### config.mk
export PLATFORM = ihp-sg13g2
export DESIGN_NAME = raycast_node_fetch
export DESIGN_NICKNAME = d
export VERILOG_FILES = /design/src/rtl/raycast_node_fetch_pkg.sv /design/src/rtl/raycast_popcnt8.sv /design/src/rtl/raycast_node_fetch.sv
export SDC_FILE = /design/constraint.sdc
export NUM_CORES = 1
export LEC_CHECK = 0
export ABC_AREA = 1
export BUFFER_PORTS_ARGS = -buffer_cell sg13g2_buf_2
export CORE_ASPECT_RATIO = 0.8
export CORE_MARGIN = 24
export CORE_UTILIZATION = 40
export DETAILED_ROUTE_END_ITERATION = 16
export SYNTH_ARGS = -nofsm -noshare
export SYNTH_HDL_FRONTEND = slang
export SYNTH_SLANG_ARGS = --single-unit
### constraint.sdc
create_clock -name wb_clk -period 4.6 [get_ports wb_clk]
set_input_delay 0.46 -clock wb_clk [delete_from_list [all_inputs] [get_ports wb_clk]]
set_output_delay 0.46 -clock wb_clk [all_outputs]
set_load 0.005 [all_outputs]
### src/rtl/raycast_node_fetch_pkg.sv
// Shared definitions for the SVO node fetch unit: descriptor field
// positions, FSM state encoding and a child-slot address helper.
package raycast_node_fetch_pkg;

    localparam int CHILD_PTR_MSB = 31;
    localparam int CHILD_PTR_LSB = 17;
    localparam int FAR_BIT       = 16;
    localparam int VALID_MSB     = 15;
    localparam int VALID_LSB     = 8;
    localparam int LEAF_MSB      = 7;
    localparam int LEAF_LSB      = 0;

    typedef enum logic [2:0] {
        ST_IDLE      = 3'd0,
        ST_RD_PARENT = 3'd1,
        ST_CALC      = 3'd2,
        ST_RD_FAR    = 3'd3,
        ST_RD_CHILD  = 3'd4,
        ST_RESP      = 3'd5
    } fetch_state_t;

    // Byte address of the off-th occupied slot after a child block base.
    function automatic logic [31:0] slot_adr(input logic [31:0] base,
                                             input logic [2:0]  off);
        return base + {27'd0, off, 2'b00};
    endfunction

endpackage

### src/rtl/raycast_popcnt8.sv
// Counts the set bits of an 8-bit mask strictly below a given index.
// Shared with the traversal core for child-slot offset computation.
module raycast_popcnt8 (
    input  logic [7:0] bits,
    input  logic [2:0] idx,
    output logic [2:0] cnt
);

    // Sum of bits[i] for i < idx; at most 7, so 3 bits suffice.
    always_comb begin
        cnt = '0;
        for (int i = 0; i < 8; i++) begin
            if (i < int'(idx)) begin
                cnt = cnt + {2'b00, bits[i]};
            end
        end
    end

endmodule

### src/rtl/raycast_node_fetch.sv
// One-level SVO walk: read the parent descriptor, optionally resolve a far
// pointer against the tree root, then read the child descriptor.
//
//   state       | meaning
//   ------------+-----------------------------------------------------
//   IDLE        | ready for a request
//   RD_PARENT   | single-beat read of the parent descriptor
//   CALC        | decode parent, pick empty / leaf / far / near path
//   RD_FAR      | read far pointer word at node + child_ptr*4
//   RD_CHILD    | read child descriptor (issued after a one-cycle gap)
//   RESP        | result presented until consumed
module raycast_node_fetch
    import raycast_node_fetch_pkg::*;
#(
    parameter int AW = 32
) (
    input  logic          wb_clk,
    input  logic          wb_rst,
    input  logic [AW-1:0] root_adr_i,
    input  logic          req_valid_i,
    output logic          req_ready_o,
    input  logic [AW-1:0] req_node_adr_i,
    input  logic [2:0]    req_child_i,
    output logic          rsp_valid_o,
    input  logic          rsp_ready_i,
    output logic [AW-1:0] rsp_desc_o,
    output logic [AW-1:0] rsp_adr_o,
    output logic          rsp_empty_o,
    output logic          rsp_leaf_o,
    output logic [AW-1:0] wb_adr_o,
    output logic          wb_cyc_o,
    output logic          wb_stb_o,
    input  logic [AW-1:0] wb_dat_i,
    input  logic          wb_ack_i
);

    fetch_state_t  state;
    logic [AW-1:0] node_adr_q;
    logic [2:0]    child_q;
    logic [AW-1:0] parent_q;
    logic [AW-1:0] child_adr_q;
    logic          wb_cyc_q;

    logic [7:0]    valid_mask;
    logic [7:0]    leaf_mask;
    logic [AW-1:0] ptr_bytes;
    logic [AW-1:0] near_base;
    logic [AW-1:0] near_adr;
    logic [AW-1:0] far_adr;
    logic [2:0]    slot_off;
    logic          child_present;
    logic          child_leaf;

    assign valid_mask    = parent_q[VALID_MSB:VALID_LSB];
    assign leaf_mask     = parent_q[LEAF_MSB:LEAF_LSB];
    assign ptr_bytes     = {{(AW-17){1'b0}}, parent_q[CHILD_PTR_MSB:CHILD_PTR_LSB], 2'b00};
    assign near_base     = node_adr_q + ptr_bytes;
    assign near_adr      = slot_adr(near_base, slot_off);
    assign far_adr       = slot_adr(root_adr_i + wb_dat_i, slot_off);
    assign child_present = valid_mask[child_q];
    assign child_leaf    = leaf_mask[child_q];

    assign wb_cyc_o = wb_cyc_q;
    assign wb_stb_o = wb_cyc_q;

    raycast_popcnt8 u_popcnt (
        .bits (valid_mask),
        .idx  (child_q),
        .cnt  (slot_off)
    );

    // Fetch sequencer; every bus and response output is a flop of this block.
    always_ff @(posedge wb_clk or negedge wb_rst) begin
        if (!wb_rst) begin
            state       <= ST_IDLE;
            req_ready_o <= 1'b1;
            node_adr_q  <= '0;
            child_q     <= '0;
            parent_q    <= '0;
            child_adr_q <= '0;
            wb_cyc_q    <= 1'b0;
            wb_adr_o    <= '0;
            rsp_valid_o <= 1'b0;
            rsp_desc_o  <= '0;
            rsp_adr_o   <= '0;
            rsp_empty_o <= 1'b0;
            rsp_leaf_o  <= 1'b0;
        end else begin
            case (state)
                ST_IDLE: begin
                    if (req_valid_i) begin
                        node_adr_q  <= req_node_adr_i;
                        child_q     <= req_child_i;
                        wb_cyc_q    <= 1'b1;
                        wb_adr_o    <= req_node_adr_i;
                        req_ready_o <= 1'b0;
                        state       <= ST_RD_PARENT;
                    end
                end
                ST_RD_PARENT: begin
                    if (wb_ack_i) begin
                        parent_q <= wb_dat_i;
                        wb_cyc_q <= 1'b0;
                        state    <= ST_CALC;
                    end
                end
                ST_CALC: begin
                    if (!child_present) begin
                        rsp_empty_o <= 1'b1;
                        rsp_leaf_o  <= 1'b0;
                        rsp_adr_o   <= '0;
                        rsp_desc_o  <= '0;
                        rsp_valid_o <= 1'b1;
                        state       <= ST_RESP;
                    end else if (parent_q[FAR_BIT]) begin
                        wb_cyc_q <= 1'b1;
                        wb_adr_o <= near_base;
                        state    <= ST_RD_FAR;
                    end else if (child_leaf) begin
                        rsp_empty_o <= 1'b0;
                        rsp_leaf_o  <= 1'b1;
                        rsp_adr_o   <= near_adr;
                        rsp_desc_o  <= '0;
                        rsp_valid_o <= 1'b1;
                        state       <= ST_RESP;
                    end else begin
                        child_adr_q <= near_adr;
                        wb_cyc_q    <= 1'b1;
                        wb_adr_o    <= near_adr;
                        state       <= ST_RD_CHILD;
                    end
                end
                ST_RD_FAR: begin
                    if (wb_ack_i) begin
                        wb_cyc_q <= 1'b0;
                        if (child_leaf) begin
                            rsp_empty_o <= 1'b0;
                            rsp_leaf_o  <= 1'b1;
                            rsp_adr_o   <= far_adr;
                            rsp_desc_o  <= '0;
                            rsp_valid_o <= 1'b1;
                            state       <= ST_RESP;
                        end else begin
                            // Child read is issued from RD_CHILD next cycle,
                            // leaving cyc low for one cycle after this ack.
                            child_adr_q <= far_adr;
                            state       <= ST_RD_CHILD;
                        end
                    end
                end
                ST_RD_CHILD: begin
                    if (!wb_cyc_q) begin
                        wb_cyc_q <= 1'b1;
                        wb_adr_o <= child_adr_q;
                    end else if (wb_ack_i) begin
                        wb_cyc_q    <= 1'b0;
                        rsp_empty_o <= 1'b0;
                        rsp_leaf_o  <= 1'b0;
                        rsp_adr_o   <= child_adr_q;
                        rsp_desc_o  <= wb_dat_i;
                        rsp_valid_o <= 1'b1;
                        state       <= ST_RESP;
                    end
                end
                ST_RESP: begin
                    if (rsp_ready_i) begin
                        rsp_valid_o <= 1'b0;
                        req_ready_o <= 1'b1;
                        state       <= ST_IDLE;
                    end
                end
                default: begin
                    wb_cyc_q    <= 1'b0;
                    rsp_valid_o <= 1'b0;
                    req_ready_o <= 1'b1;
                    state       <= ST_IDLE;
                end
            endcase
        end
    end

endmodule

## After elaboration in Yosys (flattened, before gate mapping)

Index checks and enable logic that the tools add are counted.

- Add/subtract/negate cells: 10
- Magnitude comparators: 8
- Eq/ne operators: 21
- Mux-type cells: 77
- Bitwise logic cells: 3
- Reductions and logical operators: 17

Operators by type and width:

| operator | number |
|---|---|
| 32-bit 2-to-1 mux | 22 |
| 32-bit case mux with 3 select lines | 3 |
| 32-bit by 5-bit adder with 32-bit output | 2 |
| 32-bit case mux with 2 select lines | 1 |
| 3-bit 2-to-1 mux | 14 |
| 32-bit by 17-bit adder with 32-bit output | 1 |
| 32-bit adder | 1 |
| 1-bit 2-to-1 mux | 29 |
| 2-bit inequality test (second input constant) | 12 |
| 3-bit case mux with 6 select lines | 1 |
| 6-bit AND reduction | 3 |
| 3-bit by 1-bit adder with 3-bit output | 5 |
| 5-bit AND reduction | 3 |
| 1-bit case mux with 5 select lines | 2 |
| 3-bit < comparator (first input constant) | 3 |
| 3-bit inequality test (second input constant) | 3 |
| 1-bit case mux with 3 select lines | 3 |
| 7-bit AND reduction | 1 |
| 1-bit binary-select mux with 3-bit select | 2 |
| 3-bit by 2-bit == test with 1-bit output (second input constant) | 2 |
| 3-bit == test (second input constant) | 2 |
| 1-bit by 3-bit < comparator with 1-bit output (first input constant) | 2 |
| 2-bit by 3-bit < comparator with 1-bit output (first input constant) | 2 |
| 3-bit nonzero test | 2 |
| 11 further kinds | 15 |

- Flip-flop bits (word level): 203
- Input port bits: 104
- Logic and storage cells: 149

## Depth between registers and ports, before layout

- Depth after elaboration: 19
- Depth in mapped cells: 45
- Mapped depth without buffers: 44

## Modules after synthesis

A second synthesis with hierarchy kept.

- Cell total of the unflattened synthesis: 1719
- Area, all modules: 23222.7 um2

By module, submodules not included:

| module | instances | cells an instance | area an instance (um2) | sequential area each (um2) |
|---|---|---|---|---|
| raycast_node_fetch | 1 | 1663 | 22714.6 | 9944.7 |
| raycast_popcnt8 | 1 | 56 | 508.0 | 0.0 |

## Worst setup path after synthesis

No wires, ideal clock.

- Kind: register to register
- From: register child_q[1]
- To: register rsp_adr_o[30]
- Library setup time: 0.123 ns
- Data arrival time: 3.266 ns
- Data required time: 4.477 ns
- Path slack: 1.211 ns
- Cell stages (with the launch flop): 33
- Period minus slack after synthesis: 3.389 ns
- Cells stage by stage: dfrbpq_1 > buf_8 > inv_2 > buf_2 > nand2_1 > nand3_1 > nand2_2 > nand3_1 > nand3_1 > nand3_1 > nand2_2 > nand2_1 > nand2_2 > and2_2 > a21oi_2 > nand2_2 > nand2_2 > nor2b_2 > nand2b_2 > nor2_2 > nand2_2 > nor2b_2 > nand3_1 > nor3_2 > nand3_1 > nor3_2 > nand3_1 > nor3_2 > nand4_1 > nor3_2 > xor2_1 > a21oi_1 > a21oi_1

- Longest elaborated chain between the ends: 19
- Elaborated cells on any way between the ends: 36
- Classes of those cells: add/sub (8); order compare (7); eq/ne (3); mux (17); reduce/logical (1)

Ends and longest elaborated chain:

| element | line | RTL |
|---|---|---|
| start, declared | raycast_node_fetch.sv:39 | `logic [2:0] child_q;` |
| start signal, assigned | raycast_node_fetch.sv:93 | `child_q <= req_child_i;` |
| 1-bit by 3-bit < comparator with 1-bit output | raycast_popcnt8.sv:13 | `if (i < int'(idx)) begin` |
| 1-bit 2-to-1 mux | raycast_popcnt8.sv:13 |  |
| 1-bit by 1-bit adder with 2-bit output | raycast_popcnt8.sv:14 | `cnt = cnt + {2'b00, bits[i]};` |
| 3-bit 2-to-1 mux | raycast_popcnt8.sv:13 |  |
| 3-bit by 1-bit adder with 3-bit output | raycast_popcnt8.sv:14 |  |
| 3-bit 2-to-1 mux | raycast_popcnt8.sv:13 |  |
| 3-bit by 1-bit adder with 3-bit output | raycast_popcnt8.sv:14 |  |
| 3-bit 2-to-1 mux | raycast_popcnt8.sv:13 |  |
| [3 not listed] | - |  |
| 3-bit 2-to-1 mux | raycast_popcnt8.sv:13 |  |
| 3-bit by 1-bit adder with 3-bit output | raycast_popcnt8.sv:14 |  |
| 3-bit 2-to-1 mux | raycast_popcnt8.sv:13 |  |
| 32-bit by 5-bit adder with 32-bit output | raycast_node_fetch_pkg.sv:25 | `return base + {27'd0, off, 2'b00};` |
| 32-bit 2-to-1 mux | raycast_node_fetch.sv:119 | `end else if (child_leaf) begin` |
| 32-bit 2-to-1 mux | raycast_node_fetch.sv:115 | `end else if (parent_q[FAR_BIT]) begin` |
| 32-bit 2-to-1 mux | raycast_node_fetch.sv:108 | `if (!child_present) begin` |
| 32-bit case mux with 3 select lines | raycast_node_fetch.sv:89 | `case (state)` |
| end signal, assigned | raycast_node_fetch.sv:122 | `rsp_adr_o <= near_adr;` |
| end signal, assigned | raycast_node_fetch.sv:139 | `rsp_adr_o <= far_adr;` |
| end signal, assigned | raycast_node_fetch.sv:159 | `rsp_adr_o <= child_adr_q;` |
| end, declared | raycast_node_fetch.sv:27 | `output logic [AW-1:0] rsp_adr_o,` |

Several ways; a longest one is shown, not always the timed one. The select of a mux whose other input is x is not followed.
A chain may end at the register's enable or synchronous reset.

## Worst setup path in the final report

- From: register child_q[2]
- To: register rsp_adr_o[30]

The elaborated chain is that of the path after synthesis.

==> summary.txt <==
CTS
  – CTS tree: built
  – Postcts setup bufs: 0
  – Worst-path clk slew: 0.03 ns
  – Post-CTS Hold Buffers: 0
  – H-tree Lvls: 2
  – Worst-skew pair later-pin latency: 0.31 ns
  – CTS Sinks: 203
  – CTS buffer count: 31
  – Resized Gates After CTS: 0
  – Clk buf depth: 3
  – Root buffer cell: buf_8

Critical path
  – RR Startpoint: child_q[2]$_DFFE_PN0P_
  – Crit path from: child_q[2]$_DFFE_PN0P_
  – Worst path required time: 4.77 ns
  – Setup Crit Path Kind: flop to flop
  – Startpoint types: flop
  – Crit-path max cell delay: 0.28 ns
  – Crit. End Element: flop
  – CP max FO: 7
  – Crit path arrival time: 4.31 ns
  – Slowest stage cell, crit path: dfrbpq_1

Global routing
  – GRT Util Overall: 9.33%
  – Antenna violations before repair: 0
  – Vias in the first global route: 12500
  – Pin count of the biggest net entering global routing: 9
  – First-pass GRT wire length: 89.0 mm
  – Total global routing overflow: 0

Run status
  – Status: complete, no violations

Drt
  – DR top layer: Metal4
  – Vias/cell: 6.27
  – Metal3 Wirelength: 29.4 mm
  – Drt wl/cell: 31.1 um
  – Routed via count: 12100
  – Wire length on Metal2: 29.0 mm
  – Total wire length: 60.2 mm
  – Metal4 Routed Length: 1.73 mm
  – Routed Antenna Nets: 0
  – First drt pass iteration count: 5
  – Starting DRT DRC Count: 675
  – DRC violations left: 0

Placement
  – IO Port Bufs: 205
  – Placement-stage worst setup slack: 0.497 ns
  – Dpl hpwl: 49.7 mm
  – GPL Wtd Cong: 0.566

Power
  – Static leakage: 1.95 uW
  – VDD IR-drop max: 11.4 mV
  – Pwr per Cell Area: 358 nW/um^2

Die
  – Tap cell count: 0
  – Die Y: 261 um
  – Core ar.: 55400 um^2
  – Initial core utilization: 41.0%
  – Die width: 314 um
  – Die ar.: 82100 um^2
  – Ports: 206
  – Row count: 55

Timing
  – Worst slew margin: 82.3%
  – Final setup TNS: 0 ns
  – Fin crit period: 4.14 ns
  – Setup violators final: 0
  – Final worst slack: 0.459 ns
  – Final period util: 90.0%
  – Final slew viol count: 0
  – Final Skew: 0.0132 ns
  – Fmax: 0.241 GHz
  – RSZ-0062 raised after global routing: no
  – Final Hold Viols: 0
  – Max-fanout violation count: 0
  – Slew @ Worst Pin: 0.443 ns

Finish
  – ANT cells: 0
  – Nets: 2037
  – Synthesis-to-layout area growth: 15.9%
  – # fillers: 3347
  – Share of cells above drive strength 1: 14.3%

Flow run
  – Max-Cap Viols: 0

Yosys
  – Avg Cell Area, Syn: 13.8 um^2
  – Post-synthesis sequential area ratio: 43.8%
  – Synthesized area: 22700 um^2
  – Ys flop type: dfrbpq_1
  – Ys Warns: 1
  – Syn Inst Count: 1644
  – Synth Register Bits: 203
  – Post-synth cell types: 34
  – Syn Nets: 1748

Hold path
  – Worst Hold Launch: rsp_leaf_o$_DFFE_PN0P_
  – Min-delay worst type: flop to flop
## cell usage after synthesis (12+ instances only)
master,instances,area (um^2)
nor2b_1,21,191
o21ai_1,134,1220
xnor2_1,46,668
nand2_2,17,185
inv_1,228,1240
buf_1,68,494
nor2_1,141,1020
a22oi_1,87,944
xor2_1,57,827
a21oi_1,159,1440
nand3_1,53,481
nor3_1,18,163
nand2_1,260,1890
nand2b_1,23,209
and2_1,12,109
dfrbpq_1,203,9940
mux2_1,22,399
a221oi_1,39,566
a21o_1,17,216
## per-layer routing
metal	vias to the layer above	global-route usage [%]
Metal2	5641	20.8
Metal1	6196	-
Metal4	0	0.160
Metal3	287	16.7
Metal5	-	0
## path summary, 6_finish.rpt
path / end / slack, ns / depth (start not counted)
worst max-delay path: rsp_adr_o[30]$_DFFE_PN0P_ / 0.46 / 30
worst min-delay path: rsp_leaf_o$_DFFE_PN0P_ / 0.28 / 2
worst max register to register: rsp_adr_o[30]$_DFFE_PN0P_ / 0.46 / 30
worst min register to register: rsp_leaf_o$_DFFE_PN0P_ / 0.28 / 2
max in group asynchronous: rsp_adr_o[3]$_DFFE_PN0P_ / 2.87 / 6
min in group asynchronous: rsp_adr_o[23]$_DFFE_PN0P_ / 0.41 / 1
## stage by stage
stage	hold WS, ns	cell area (um^2)	power, uW	util, %	cells
global route	0.293	26300	10000	47.5	1934
floorplan	0.266	22700	6470	-	1644
global placement	0.277	24900	7810	44.9	1899
finish	0.283	26300	9430	47.5	1934
detailed placement	0.280	24900	7860	44.9	1899
CTS	0.288	26300	9420	47.5	1933
## power by group
group          switching, uW  internal [uW]
Sequential               364           3620
Combinational           2450           1460
Clock                    540            990
## kinds of logic after synthesis
| logic type | count (synthesis) | share of synthesized area, % |
|---|---|---|
| multiplexers | 22 | 1.76 |
| XOR/XNOR | 103 | 6.58 |
| AND/OR/NAND/NOR | 575 | 20.3 |
| buffers and inverters | 302 | 8.07 |
| flip-flops | 203 | 43.8 |
| AO/OA/AOI/OAI | 439 | 19.5 |
## layout by cell type (no fill, tap or decap), types with 17 or more instances in the layout
master	netlist	routed
a21oi_1	159	159
buf_1	68	122
nand3_1	53	53
buf_16	0	29
xnor2_1	46	46
nand2_2	17	17
nand2b_1	23	23
xor2_1	57	57
a22oi_1	87	87
a221oi_1	39	39
nor2_1	141	141
o21ai_1	134	134
buf_2	1	206
dfrbpq_1	203	203
a21o_1	17	17
nor2b_1	21	21
mux2_1	22	22
nand2_1	260	260
inv_1	228	228
nor3_1	18	18
## area by class of cell
class                      instances  area (um^2)  share of cell area, %
timing repair buffer             328         2750                   10.5
clock buffer                      34         1430                   5.44
multi-input combinational       1139        10900                   41.5
sequential                       203         9940                   37.8
inverter                         230         1260                   4.78
## worst max-delay path: cells and delay by family, from the launching register on
kind | cells | cell delay, ns
AO/OA/AOI/OAI | 3 | 0.27
flip-flops | 1 | 0.28
AND/OR/NAND/NOR | 26 | 3.25
XOR/XNOR | 1 | 0.19
## state kept, by name, summed over array words and instances (netlist names), 3 cells and up
name,flops
wb_adr_o,32
parent_q,32
rsp_desc_o,32
rsp_adr_o,32
node_adr_q,32
state,3
child_q,3
child_adr_q,32
No activity file was read; power rests on OpenSTA's default activity.
